`src/rtl/sub_arb_2req_8b_pkg.sv`:
```
// ----------------------------------------------------------------------------
// sub_arb_2req_8b_pkg
// Shared definitions for the two-requester arbitrated subtractor.
//   NBITS_DEFAULT : default operand / result width
//   state_t       : output-slot state (EMPTY = no result held, FULL = held)
// ----------------------------------------------------------------------------
package sub_arb_2req_8b_pkg;

   localparam int NBITS_DEFAULT = 8;

   typedef enum logic {
      ST_EMPTY = 1'b0,
      ST_FULL  = 1'b1
   } state_t;

endpackage : sub_arb_2req_8b_pkg

```
`src/rtl/sub_arb_2req_8b_sub_ovf_nb.sv`:
```
// ----------------------------------------------------------------------------
// sub_ovf_nb
// Purely combinational NBITS-wide subtractor with signed overflow flag.
//   in0, in1 : operands
//   diff     : (in0 - in1) mod 2^NBITS
//   ovf      : two's-complement overflow of in0 - in1
// ----------------------------------------------------------------------------
module sub_ovf_nb
   import sub_arb_2req_8b_pkg::*;
#(
   parameter int NBITS = NBITS_DEFAULT
) (
   input  logic [NBITS-1:0] in0,
   input  logic [NBITS-1:0] in1,
   output logic [NBITS-1:0] diff,
   output logic             ovf
);

   assign diff = in0 - in1;

   // Subtraction can only overflow when the operands have opposite signs;
   // it did overflow when the result's sign disagrees with the minuend.
   assign ovf = (in0[NBITS-1] != in1[NBITS-1]) && (diff[NBITS-1] != in0[NBITS-1]);

endmodule : sub_ovf_nb

```
`src/rtl/sub_arb_2req_8b.sv`:
```
// ----------------------------------------------------------------------------
// sub_arb_2req_8b
// Two requesters share one subtractor. A round-robin pointer picks between
// them when both are valid; the winner's difference is registered into a
// single-entry output slot (one-cycle latency, full throughput when the
// consumer is always ready).
//   clk, reset                    : clock, asynchronous active-low reset
//   req0_val/rdy/in0/in1          : requester 0 handshake and operands
//   req1_val/rdy/in0/in1          : requester 1 handshake and operands
//   resp_val/rdy                  : result handshake
//   resp_out, resp_ovf, resp_id   : difference, signed overflow, requester id
// ----------------------------------------------------------------------------
module sub_arb_2req_8b
   import sub_arb_2req_8b_pkg::*;
#(
   parameter int NBITS = NBITS_DEFAULT
) (
   input  logic             clk,
   input  logic             reset,

   input  logic             req0_val,
   output logic             req0_rdy,
   input  logic [NBITS-1:0] req0_in0,
   input  logic [NBITS-1:0] req0_in1,

   input  logic             req1_val,
   output logic             req1_rdy,
   input  logic [NBITS-1:0] req1_in0,
   input  logic [NBITS-1:0] req1_in1,

   output logic             resp_val,
   input  logic             resp_rdy,
   output logic [NBITS-1:0] resp_out,
   output logic             resp_ovf,
   output logic             resp_id
);

   // State
   state_t           r_state;
   logic             r_prio;     // requester preferred when both are valid
   logic [NBITS-1:0] r_out;
   logic             r_ovf;
   logic             r_id;

   // Combinational
   logic             w_gnt0;
   logic             w_gnt1;
   logic             w_slot_free;
   logic             w_accept;
   logic             w_resp_xfer;
   logic [NBITS-1:0] w_op0;
   logic [NBITS-1:0] w_op1;
   logic [NBITS-1:0] w_diff;
   logic             w_ovf;

   // Grant: a lone valid requester always wins; a tie goes to r_prio.
   always_comb begin
      // NOTE: every output of this block gets a default first so no path
      // through the case can leave a value unassigned and infer a latch.
      w_gnt0 = 1'b0;
      w_gnt1 = 1'b0;
      case ({req1_val, req0_val})
         2'b01:   w_gnt0 = 1'b1;
         2'b10:   w_gnt1 = 1'b1;
         2'b11: begin
            if (r_prio) w_gnt1 = 1'b1;
            else        w_gnt0 = 1'b1;
         end
         default: ;
      endcase
   end

   // The slot can take a new result if it is empty or its content leaves
   // this same cycle.
   assign w_slot_free = (r_state == ST_EMPTY) || resp_rdy;

   // Reset gating keeps both ready lines low while reset is asserted, even
   // though the slot then reads as EMPTY.
   assign req0_rdy = reset & w_slot_free & w_gnt0;
   assign req1_rdy = reset & w_slot_free & w_gnt1;

   // A ready line is only ever high together with its own valid.
   assign w_accept    = req0_rdy | req1_rdy;
   assign w_resp_xfer = resp_val & resp_rdy;

   // Operand mux follows the grant; the id of the winner is w_gnt1.
   assign w_op0 = w_gnt1 ? req1_in0 : req0_in0;
   assign w_op1 = w_gnt1 ? req1_in1 : req0_in1;

   sub_ovf_nb #(
      .NBITS (NBITS)
   ) u_sub (
      .in0  (w_op0),
      .in1  (w_op1),
      .diff (w_diff),
      .ovf  (w_ovf)
   );

   always_ff @(posedge clk or negedge reset) begin
      if (!reset) begin
         // NOTE: the result registers are reset too, because the result
         // outputs must read zero while reset is held.
         r_state <= ST_EMPTY;
         r_prio  <= 1'b0;
         r_out   <= '0;
         r_ovf   <= 1'b0;
         r_id    <= 1'b0;
      end else if (w_accept) begin
         // NOTE: non-blocking assignments so every register samples the
         // pre-edge values, independent of statement order.
         r_state <= ST_FULL;
         r_out   <= w_diff;
         r_ovf   <= w_ovf;
         r_id    <= w_gnt1;
         r_prio  <= ~w_gnt1;   // the other requester wins the next tie
      end else if (w_resp_xfer) begin
         r_state <= ST_EMPTY;
      end
   end

   assign resp_val = (r_state == ST_FULL);
   assign resp_out = r_out;
   assign resp_ovf = r_ovf;
   assign resp_id  = r_id;

endmodule : sub_arb_2req_8b

```
`config.mk`:
```
export PLATFORM = asap7
export DESIGN_NAME = sub_arb_2req_8b
export DESIGN_NICKNAME = d
export VERILOG_FILES = /design/src/rtl/sub_arb_2req_8b_pkg.sv /design/src/rtl/sub_arb_2req_8b_sub_ovf_nb.sv /design/src/rtl/sub_arb_2req_8b.sv
export SDC_FILE = /design/constraint.sdc
export NUM_CORES = 1
export LEC_CHECK = 0
export ABC_AREA = 0
export BUFFER_PORTS_ARGS = -buffer_cell BUFx2_ASAP7_75t_R
export CAP_MARGIN = 20
export CORE_MARGIN = 0.5
export CORE_UTILIZATION = 35
export CORNER = WC
export CTS_CLUSTER_DIAMETER = 8
export DETAILED_ROUTE_END_ITERATION = 16
export PLACE_DENSITY = 0.64
export SLEW_MARGIN = 20
export SYNTH_ARGS = -nofsm -noshare
export SYNTH_HDL_FRONTEND = slang
export SYNTH_SLANG_ARGS = --single-unit
```
`constraint.sdc`:
```
# times in ps, capacitances in fF
create_clock -name clk -period 580 [get_ports clk]
set_clock_uncertainty 15 [all_clocks]
set_input_delay 58 -clock clk [delete_from_list [all_inputs] [get_ports clk]]
set_output_delay 58 -clock clk [all_outputs]
set_load 2 [all_outputs]
```
After elaboration in Yosys (flattened, before gate mapping)
Index checks and enable logic that the tools add are counted.
{"block": "op_classes", "addsub": 1, "multipliers": 0, "n_div": 0, "n_lt_le_gt_ge": 0, "n_eq_ne": 5, "shifts": 0, "muxes": 8, "bitwise_logic": 7, "reduce_logical": 3}
{"operator": "two-way mux 8 bit", "n": 2}
{"operator": "subtractor 8 bit", "n": 1}
{"operator": "bitwise AND 1 bit", "n": 4}
{"operator": "equality test 2 bit (second input constant)", "n": 2}
{"operator": "two-way mux 1 bit", "n": 4}
{"operator": "case mux 1 bit (2 select lines)", "n": 2}
{"operator": "equality test 2 x 1 -> 1 bit (second input constant)", "n": 1}
{"operator": "!= test 1 bit", "n": 2}
{"operator": "inverter 1 bit", "n": 2}
{"operator": "nonzero test 2 bit", "n": 1}
{"operator": "logical AND 1 bit", "n": 1}
{"operator": "logical OR 1 bit", "n": 1}
{"operator": "bitwise OR 1 bit", "n": 1}
{"block": "totals", "register_bits": 12, "latch_bits": 0, "ramBits": 0, "mem_bits_ro": 0, "inputBits": 37, "output_inout_bits": 13, "elab_cells": 29, "mem_count": 0}

Logic depth before layout (Yosys ltp)
Gate-level depths: netlist of the first run.
{"block": "depth", "ltp_word": 6, "ltp_mapped": 13, "ltp_nobuf": 10}

Hierarchy
Synthesis of the first run repeated with hierarchy kept, for this count alone.
{"block": "unflattened", "cells_unflattened": 139, "hier_area_um2": 17.175}
{"module": "sub_arb_2req_8b", "instances": 1, "cells_each": 94, "area_each_um2": 11.956, "seq_area_each_um2": 4.549}
{"module": "sub_ovf_nb", "instances": 1, "cells_each": 45, "area_each_um2": 5.220, "seq_area_each_um2": 0.000}

Least setup slack after synthesis of the first run
Ideal clock, no wire load.
{"block": "synth_timing", "kind": "flip-flop to flip-flop", "from": "register r_prio", "to": "register r_out[6], in the netlist resp_out[6]", "setup_ps": 34.0, "arrival_ps": 538.1, "required_time_ps": 531.0, "setup_slack_ps": -7.1, "stages_incl_launch_ff": 12, "n_path_buf": 1, "synth_period_minus_slack_ps": 587.1, "path_cell_list": "DFFASRHQNx1 AND2x4 OA211x2 OR2x2 BUFx2 FAx1 INVx1 NAND3x1 AOI221x1 OR4x1 XNOR2x1 OA21x2"}
{"block": "synth_between", "elab_chain_len": 4, "elab_cells_between_ends": 10, "cone_classes": "1 x add/sub; 6 x mux; 3 x bitwise"}
{"item": "start: declaration", "line_no": "sub_arb_2req_8b.sv:40", "rtl": "logic r_prio;"}
{"item": "start signal: assignment", "line_no": "sub_arb_2req_8b.sv:115", "rtl": "r_prio <= ~w_gnt1;"}
{"item": "two-way mux 1 bit", "line_no": "sub_arb_2req_8b.sv:66", "rtl": "if (r_prio) w_gnt1 = 1'b1;"}
{"item": "case mux 1 bit (2 select lines)", "line_no": "sub_arb_2req_8b.sv:62", "rtl": "case ({req1_val, req0_val})"}
{"item": "two-way mux 8 bit (tied with other cells)", "line_no": "sub_arb_2req_8b.sv:87", "rtl": "assign w_op0 = w_gnt1 ? req1_in0 : req0_in0;"}
{"item": "subtractor 8 bit or bitwise OR 1 bit (tied branches)", "line_no": "sub_arb_2req_8b_sub_ovf_nb.sv:19, sub_arb_2req_8b.sv:83"}
{"item": "end signal: assignment", "line_no": "sub_arb_2req_8b.sv:112", "rtl": "r_out <= w_diff;"}
{"item": "end: declaration", "line_no": "sub_arb_2req_8b.sv:41", "rtl": "logic [NBITS-1:0] r_out;"}
Parallel ways exist; a longest one is shown, timed or not.
A chain may end at the register's enable or synchronous reset.

Worst setup path in the final report of the first run
Ends and elaborated chain as after synthesis.

==> results of run 1 <==
## layout by cell type, fill, tap and decap left out, types with 2 or more instances in the layout
cell type / netlist / final
OR3x1: 6 / 6
AND2x2: 14 / 14
OA211x2: 7 / 7
XNOR2x2: 9 / 9
OA21x2: 7 / 7
AOI21x1: 7 / 7
NOR2x1: 3 / 3
NAND2x1: 5 / 5
XNOR2x1: 2 / 2
TIEHIx1: 1 / 12
OR4x2: 3 / 3
AO21x2: 2 / 2
OAI21x1: 6 / 6
AO211x2: 3 / 3
AND3x1: 11 / 11
BUFx2: 4 / 60
AO21x1: 11 / 11
OA31x2: 2 / 2
NOR3x1: 3 / 3
INVx1: 29 / 29
DFFASRHQNx1: 12 / 12
AND4x1: 4 / 4
OR2x2: 7 / 7
## state kept, by name, indices dropped and copies added (netlist names)
register  count
r_prio        1
resp_id       1
resp_out      8
resp_ovf      1
resp_val      1
## synthesized netlist by cell type, drive strengths merged
master | number | area (um2)
AOI211 | 1 | 0.175
TIEHI | 1 | 0.0437
AO21 | 13 | 1.17
FA | 1 | 0.204
AND2 | 15 | 1.37
DFFASRHQN | 12 | 4.55
OA31 | 2 | 0.437
OAI21 | 6 | 0.700
AO221 | 1 | 0.160
OR4 | 4 | 0.452
AOI21 | 7 | 0.816
XOR2 | 1 | 0.160
AOI221 | 1 | 0.204
OA211 | 7 | 0.816
NAND3 | 1 | 0.160
NOR2 | 3 | 0.262
NAND2 | 6 | 0.583
XNOR2 | 11 | 1.79
OR2 | 7 | 0.612
BUF | 9 | 0.991
OA21 | 7 | 0.714
MAJ | 1 | 0.131
AND3 | 11 | 0.962
NOR3 | 3 | 0.481
OAI22 | 1 | 0.146
OR3 | 6 | 0.525
AND4 | 5 | 0.525
AOI22 | 1 | 0.146
AO211 | 3 | 0.700
INV | 30 | 1.33
## metrics by stage
step | setup TNS, ps | util
after floorplan | -1.72 | -
final | 0 | 0.459
after global placement | 0 | 0.451
after global routing | 0 | 0.459
after CTS | 0 | 0.457
after detailed placement | 0 | 0.451
## final timing paths
path,to,slack (ps),cells after the start
hold / removal,r_prio,5,2
setup / recovery,resp_out[6],19,10
max in group asynchronous,resp_out[6],514,2
min in group clk,resp_val,13,3
setup reg to reg,resp_out[6],19,10
hold reg to reg,resp_out[0],70,1
## logic make-up after synthesis
kind of cell               Yosys count  synth area share
and+or+nand+nor                     61             0.278
AOI/OAI and AO/OA                   50             0.290
buffers and inverters               39             0.109
xor gates and xnor gates            12            0.0917
DFF                                 12             0.213
adders and majority gates            2            0.0157
other                                1           0.00205
## area by class of cell
class,count,share of cell area
Timing Repair Buffer,57,0.155
Tap cell,56,0.0609
Clock buffer,3,0.00816
Multi-Input combinational cell,125,0.537
Inverter,30,0.0495
Tie cell,12,0.0196
Sequential cell,12,0.170
## metal layers
layer | global-route usage | vias to the layer above
M1 | - | 708
M2 | 0.164 | 876
M3 | 0.137 | 92
M4 | 0.0118 | 25
M5 | 0.0213 | 0
M6 | 0 | 0
M7 | 0 | -
## power breakdown
group / switching (mW) / internal, mW / total (mW)
Sequential: 0.00264 / 0.0254 / 0.0281
Combinational: 0.0280 / 0.0302 / 0.0584
Clock: 0.00610 / 0.00416 / 0.0103
Total: 0.0367 / 0.0597 / 0.0967
## repair_timing
| item | 4_1_cts | 5_1_grt |
|---|---|---|
| setup buffers | 0 | 2 |
| gates resized for setup | 0 | 0 |
| setup endpoints to repair | 0 | 1 |
| hold buffers | 2 | 0 |
| endpoints found under the hold margin | 13 | 0 |
==> flow_metrics.py, run 1 <==
metrics = {
    "placement": {
        "io_buffers": 49,
        "placed_cell_area_um2": 26.3,
        "post-place-ws_ps": 9.14,
        "dp_hpwl_um": 358,
        "place_congestion": 0.489,
        "dp.cells": 288,
    },
    "routing": {
        "vias": 1701,
        "totalWireLength_um": 408,
        "drc": 0,
        "wl_m3_um": 197,
        "wl_per_cell_um": 1.38,
        "drt_iter0_markers": 18,
        "wl_m4_um": 30,
        "wl_m2_um": 166,
        "via_per_inst": 5.77,
        "antenna_left": 0,
        "firstDrtPassIters": 2,
        "top_layer": "M5",
    },
    "layout": {
        "fin_cells": 295,
        "area_growth_pct": 25.8,
        "drive_above_1_share": 0.506,
        "fillers": 340,
        "register_area_um2": 4.55,
        "num-nets-final": 279,
        "num_antenna_cells": 0,
        "multi_input_area_um2": 14.4,
        "final_area_um2": 26.8,
    },
    "floorplan": {
        "die_y_um": 8.80,
        "boundaryPins": 50,
        "initial_core_util": 0.365,
        "core_area_um2": 58.4,
        "rows": 28,
        "die_area_um2": 77.5,
        "die_x_um": 8.80,
    },
    "setup_path": {
        "r2r_start": "r_prio",
        "cp_top_family": "simple AND/OR/NAND/NOR gates",
        "critPathMaxStageDelay_ps": 122,
        "setup.worst_path.start_class": "flip-flop",
        "worstPathCellList": "AND2x4 -> OA211x2 -> OR2x2 -> FAx1 -> INVx1 -> NAND3x1 -> AOI221x1 -> OR4x1 -> XNOR2x1 -> OA21x2",
        "worstSetupStartpoint": "r_prio",
        "crit_buf_inv": 1,
        "cp_slowest_cell": "DFFASRHQNx1",
        "path_class": "reg -> reg",
        "endpoint_kind": "flip-flop",
        "crit_fanout": 6,
        "cp.arrival_ps": 577,
        "cp.required_ps": 596,
    },
    "sta": {
        "period_minus_slack_ps": 561,
        "period_share": 0.968,
        "relSlewSlack": 0.518,
        "hold_violations": 0,
        "rsz0062_at_grt": "no",
        "fin_ws_ps": 18.8,
        "hold_ws_ps": 5.19,
        "finalSetupViolations": 0,
        "max_freq_mhz": 1780,
        "worst_pin_slew_ps": 154,
        "drv_slew": 0,
    },
    "synth": {
        "ys_seq_area_frac": 0.213,
        "synth_seq_cells": 12,
        "syn_inst": 177,
        "yosys_warnings": 1,
        "syn_area_per_cell_um2": 0.120,
        "syn_area_um2": 21.3,
        "synth_cell_type_count": 39,
    },
    "clock_tree": {
        "ctsLongestPathBuffers": 2,
        "cts_root_buffer": "BUFx2",
        "clkTransAtPathRegs_ps": 36,
        "cts_buffers": 3,
        "cts_tree": "built",
        "clock_sinks": 12,
        "clock_latency_ps": 60,
        "htreeDepth": 1,
    },
    "power_and_ir_drop": {
        "pwr_density_cell_nw_per_um2": 3610,
        "vdd_drop_max_v": 0.000691,
        "cellLeakagePower_nw": 258,
        "finalPower_uw": 96.7,
    },
    "min_path": {
        "hp-class": "in -> async",
    },
    "global_routing": {
        "grt_pass1_vias": 1715,
        "grt_overflow": 0,
        "grtUsageTotal": 0.0690,
        "grt_pass1_wl_um": 693,
        "grt_max_degree": 14,
    },
    "run": {
        "drv_cap": 0,
    },
    "status": {
        "outcome": "finished clean",
    },
}
No activity file was read; power rests on OpenSTA's default activity.
==> run 2: changes to the inputs <==
ABC_AREA = 1   (was 0)
==> run 2 against run 1 <==
Net effect:
- setup slack improved by 17 ps
- highest routed layer unchanged
- synthesized cell count grew 14%
- utilization increased by 0.12 points
- die area grew 5.2%
- synthesized area up 5.9%
- clock-buffer cell count grew 1
- sequential share of layout area is 1.1 points lower
- sequential power is essentially flat
- critical endpoint is now resp_out[4]
- critical path depth increased by 1
- sequential cell count did not move
==> flow_metrics.py, run 2 <==
metrics = {
    "status": {
        "outcome": "finished clean",
    },
    "synth": {
        "synthArstFlopShare": 1.00,
        "yosysTopAreaCellShare": 0.202,
        "synthTopCellsByCount": "39 x NAND2x1, 36 x INVx1, 28 x OAI21x1, 17 x NOR2x1, 13 x AND2x2",
        "synthMostInstantiatedCell": "NAND2x1",
        "syn_area_per_cell_um2": 0.112,
        "synth_cell_type_count": 23,
        "yosys_warnings": 1,
        "yosysTopAreaCell": "DFFASRHQNx1",
        "syn_inst": 202,
        "ys_seq_area_frac": 0.202,
        "syn_area_um2": 22.6,
        "synth_seq_cells": 12,
        "synth_area_leaders": "DFFASRHQNx1 20%, NAND2x1 15%, OAI21x1 14%, NAND3x1 8.5%, INVx1 7.0%",
        "synth-main-ff-cell": "DFFASRHQNx1",
    },
    "routing": {
        "drc": 0,
        "via_per_inst": 5.19,
        "vias": 1687,
        "firstDrtPassIters": 2,
        "antenna_left": 0,
        "totalWireLength_um": 389,
        "drt_iter0_markers": 4,
        "wl_per_cell_um": 1.20,
    },
    "clock_tree": {
        "clock_latency_ps": 62,
        "cts_root_buffer": "BUFx2",
        "cts_tree": "built",
        "htreeDepth": 1,
        "cts_buffers": 3,
        "clkTransAtPathRegs_ps": 39,
        "ctsLongestPathBuffers": 2,
        "clock_sinks": 12,
    },
    "floorplan": {
        "rows": 29,
        "die_x_um": 9.03,
        "boundaryPins": 50,
        "initial_core_util": 0.363,
        "core_area_um2": 62.2,
        "die_y_um": 9.03,
        "die_area_um2": 81.5,
    },
    "layout": {
        "num-nets-final": 306,
        "drive_above_1_share": 0.318,
        "final_common_cell": "BUFx2",
        "area_growth_pct": 26.8,
        "register_area_um2": 4.55,
        "final_cell_mix": "57 x BUFx2, 39 x NAND2x1, 36 x INVx1",
        "num_antenna_cells": 0,
        "multi_input_area_um2": 15.9,
        "fillers": 360,
        "largest_register_ffs": 8,
    },
    "sta": {
        "rsz0062_at_grt": "no",
        "worst_pin_slew_ps": 141,
        "max_freq_mhz": 1840,
        "period_share": 0.939,
        "setup_tns_ps": 0,
        "hold_violations": 0,
        "fin_ws_ps": 35.4,
        "finalSetupViolations": 0,
        "drv_slew": 0,
        "period_minus_slack_ps": 545,
        "relSlewSlack": 0.560,
    },
    "run": {
        "drv_cap": 0,
    },
    "placement": {
        "place_congestion": 0.496,
        "io_buffers": 49,
        "post-place-ws_ps": 20.6,
        "dp_hpwl_um": 355,
    },
    "min_path": {
        "hp-class": "in -> async",
    },
    "power_and_ir_drop": {
        "vdd_drop_max_v": 0.000718,
        "cellLeakagePower_nw": 249,
        "pwr_density_cell_nw_per_um2": 4050,
    },
    "global_routing": {
        "grt_max_degree": 16,
        "grt_pass1_vias": 1656,
        "grtUsageTotal": 0.0639,
        "grt_pass1_wl_um": 664,
        "grt_overflow": 0,
    },
    "setup_path": {
        "r2r_setup_slack_ps": 35,
        "path_class": "reg -> reg",
        "setup.worst_path.start_class": "flip-flop",
        "crit_fanout": 7,
        "endpoint_kind": "flip-flop",
        "cp.required_ps": 598,
        "cp.arrival_ps": 563,
    },
}
==> run 2: cell count changes after synthesis, moves of 7 or more <==
cell,change
NAND2x1,+34
OAI21x1,+22
NOR2x1,+14
NAND3x1,+11
AND3x1,-8
INVx1,+7
OA211x2,-7
OR2x2,-7
==> run 2: final timing paths <==
| kind | start | endpoint | cells past startpoint |
|---|---|---|---|
| min in group clk | resp_rdy | resp_val | 3 |
| setup / recovery | r_prio | resp_out[4] | 11 |
| hold reg to reg | resp_out[2] | resp_out[2] | 1 |
| max in group asynchronous | reset | resp_out[4] | 2 |
| setup reg to reg | r_prio | resp_out[4] | 11 |
| hold / removal | reset | resp_out[3] | 2 |
==> run 2: area by class of cell <==
cell class,count,share of cell area
inverter,36,0.0550
multi-input combinational,148,0.554
sequential,12,0.159
tie,12,0.0183
timing repair buffer,55,0.141
tap,58,0.0591
clock buffer,4,0.0138
==> run 2: metal layers <==
metal / routed length [um] / share of wire / global-route usage
M4: 29 / 0.075 / 0.0172
M3: 176 / 0.45 / 0.121
M5: 5 / 0.013 / 0.0103
M6: 0 / 0 / 0
M7: 0 / 0 / 0
M2: 177 / 0.46 / 0.161
==> run 2: critical path, stage by stage, from the launching register on <==
cell	delay, ps
DFFASRHQNx1	116
NAND2x2	45
AND2x4	49
NAND2x1	18
NAND2x1	30
NOR2x1	39
FAx1	39
INVx1	30
AOI21x1	30
AOI21x1	24
XOR2x2	54
AO21x1	26
==> run 2: cells by family after synthesis <==
group                      after synthesis  share of synthesized area
AOI/OAI and AO/OA                       51                      0.249
xor gates and xnor gates                 8                     0.0568
adders and majority gates                1                    0.00904
buffers and inverters                   41                     0.0937
DFF                                     12                      0.202
other                                    1                    0.00194
and+or+nand+nor                         88                      0.388
==> run 2: what timing repair did <==
item | in CTS | in global routing
gates resized for setup | 0 | 1
endpoints found under the setup margin | 0 | 4
endpoints found under the hold margin | 13 | 0
setup buffers | 0 | 0
hold buffers | 2 | 0
==> run 2: power by group <==
group	internal (mW)	leakage, nW	switching [mW]
registers	0.0260	28.0	0.00238
logic	0.0315	215	0.0406
clock network	0.00865	6.13	0.00667
==> run 2: per-stage QoR <==
step                      area, um2   util  hold slack, ps  power [mW]  std cells
after floorplan                23.1      -            14.8      0.0868        213
after global placement         28.1  0.452            58.7       0.101        319
after detailed placement       28.1  0.452            58.5       0.102        319
after CTS                      28.6  0.460            4.45       0.117        325
after global routing           28.6  0.460            5.12       0.121        325
final                          28.6  0.460            5.60       0.116        325
==> run 3: changes to the inputs <==
ABC_CLOCK_PERIOD_IN_PS = 580   (was default)
PLACE_DENSITY = 0.61   (was 0.64)
==> run 3 against run 2 <==
Net effect:
- total power fell by 0.40%
- routed wire length fell by 3.1%
- setup slack got worse by 4.3 ps
- cell count did not move
- largest power group unchanged
- highest routed layer unchanged
==> flow_metrics.py, run 3 (synthesis results as in run 2) <==
metrics = {
    "routing": {
        "firstDrtPassIters": 2,
        "vias": 1682,
        "wl_per_cell_um": 1.16,
        "drt_iter0_markers": 7,
        "antenna_left": 0,
        "via_per_inst": 5.18,
        "drc": 0,
        "totalWireLength_um": 377,
    },
    "floorplan": {
        "die_area_um2": 81.5,
        "die_y_um": 9.03,
        "rows": 29,
        "initial_core_util": 0.363,
        "boundaryPins": 50,
        "die_x_um": 9.03,
        "core_area_um2": 62.2,
    },
    "sta": {
        "worst_pin_slew_ps": 137,
        "setup_tns_ps": 0,
        "max_freq_mhz": 1820,
        "relSlewSlack": 0.571,
        "finalSetupViolations": 0,
        "drv_slew": 0,
        "period_minus_slack_ps": 549,
        "rsz0062_at_grt": "no",
        "period_share": 0.946,
        "hold_ws_ps": 3.51,
        "hold_violations": 0,
    },
    "clock_tree": {
        "clock_latency_ps": 62,
        "clkTransAtPathRegs_ps": 39,
        "clock_sinks": 12,
        "cts_root_buffer": "BUFx2",
        "ctsLongestPathBuffers": 2,
        "htreeDepth": 1,
        "cts_tree": "built",
        "cts_buffers": 3,
    },
    "layout": {
        "largest_register_ffs": 8,
        "final_cell_mix": "57 x BUFx2, 39 x NAND2x1, 36 x INVx1",
        "final_common_cell": "BUFx2",
        "area_growth_pct": 26.8,
        "num-nets-final": 306,
        "drive_above_1_share": 0.318,
        "num_antenna_cells": 0,
        "fillers": 364,
    },
    "setup_path": {
        "cp_slowest_cell": "DFFASRHQNx1",
        "cp.arrival_ps": 565,
        "cp.required_ps": 596,
        "endpoint_kind": "flip-flop",
        "setup.worst_path.start_class": "flip-flop",
        "worstPathCellList": "NAND2x2 -> AND2x4 -> NAND2x1 -> NAND2x1 -> NOR2x1 -> FAx1 -> INVx1 -> AOI21x1 -> AOI21x1 -> XOR2x2 -> AO21x1",
        "r2r_setup_slack_ps": 31,
        "r2r_start": "r_prio",
        "path_class": "reg -> reg",
        "r2r-end": "resp_out[4]",
        "crit_fanout": 7,
        "r2r_cells": 11,
        "critPathMaxStageDelay_ps": 117,
    },
    "global_routing": {
        "grtUsageTotal": 0.0634,
        "grt_max_degree": 16,
        "grt_pass1_wl_um": 654,
        "m4_usage": 0.0136,
        "grt_most_used_layer": "M2",
        "m3_usage": 0.119,
        "grt_overflow": 0,
        "grt_pass1_vias": 1648,
        "grtUsagem2": 0.158,
    },
    "power_and_ir_drop": {
        "pwr_density_cell_nw_per_um2": 4040,
        "combPwrFrac": 0.623,
        "power.switching_uw": 49.2,
        "p_int_uw": 66.1,
        "vdd_drop_max_v": 0.000824,
        "cellLeakagePower_nw": 249,
        "clockPowerShare": 0.131,
        "seqPwrFrac": 0.246,
        "p_sw_frac": 0.425,
    },
    "placement": {
        "place_congestion": 0.532,
        "dp_hpwl_um": 346,
        "io_buffers": 49,
    },
    "run": {
        "drv_cap": 0,
    },
    "min_path": {
        "hp-class": "in -> async",
    },
    "status": {
        "outcome": "finished clean",
    },
}
run 3: cell counts in the layout (fill, tap and decap cells not counted):
No cell type changed its count.
run 3: critical path, delay by kind of cell (launching register included):
family | cells | cell delay, ps
buf+inv | 1 | 29
flops | 1 | 117
compound gates | 3 | 80
fa+ha+maj | 1 | 39
xor+xnor | 1 | 53
simple gates | 5 | 183
run 3: per-layer routing:
| layer | vias up | wire length (um) | share of wire |
|---|---|---|---|
| M5 | 0 | 12 | 0.032 |
| M3 | 66 | 167 | 0.44 |
| M4 | 23 | 29 | 0.077 |
| M2 | 846 | 168 | 0.45 |
| M6 | 0 | 0 | 0 |
| M1 | 747 | - | - |
| M7 | - | 0 | 0 |
run 3: power by group through the flow:
stage	Clock [mW]	Combinational (mW)	Sequential, mW
3_5_place_dp	0	0.0725	0.0291
5_1_grt	0.0161	0.0764	0.0288
6_report	0.0151	0.0720	0.0285
3_3_place_gp	0	0.0723	0.0290
4_1_cts	0.0154	0.0729	0.0285
2_1_floorplan	0	0.0580	0.0287
run 3: stage by stage:
| stage | power [mW] | area (um2) | std cells | utilization | worst slack, ps |
|---|---|---|---|---|---|
| finish | 0.116 | 28.6 | 325 | 0.460 | 31.2 |
| global route | 0.121 | 28.6 | 325 | 0.460 | 9.72 |
| CTS | 0.117 | 28.6 | 325 | 0.460 | 14.6 |
| detailed placement | 0.102 | 28.1 | 319 | 0.452 | 19.7 |
| global placement | 0.101 | 28.1 | 319 | 0.452 | 30.5 |
| floorplan | 0.0868 | 23.1 | 213 | - | 36.6 |
run 3: area by class of cell:
class | count | area [um2] | area share
tie cells | 12 | 0.525 | 0.0183
repair buffers | 55 | 4.02 | 0.141
inverters | 36 | 1.57 | 0.0550
well taps | 58 | 1.69 | 0.0591
flip-flops and latches | 12 | 4.55 | 0.159
clock buffers | 4 | 0.394 | 0.0138
multi-input cells | 148 | 15.9 | 0.554
run 3: worst max-delay path by stage:
stage | start | endpoint | slack, ps | cells past startpoint
2_1_floorplan | r_prio | resp_out[4] | 37 | 11
3_3_place_gp | r_prio | resp_ovf | 31 | 10
3_5_place_dp | r_prio | resp_out[7] | 20 | 10
4_1_cts | r_prio | resp_out[7] | 15 | 10
5_1_grt | r_prio | resp_out[4] | 10 | 11
6_report | r_prio | resp_out[4] | 31 | 11
run 3: repair_timing:
action,4_1_cts,5_1_grt
setup buffers,0,0
hold buffers,2,0
hold endpoints to repair,13,0
gates resized for setup,0,1
endpoints found under the setup margin,0,4
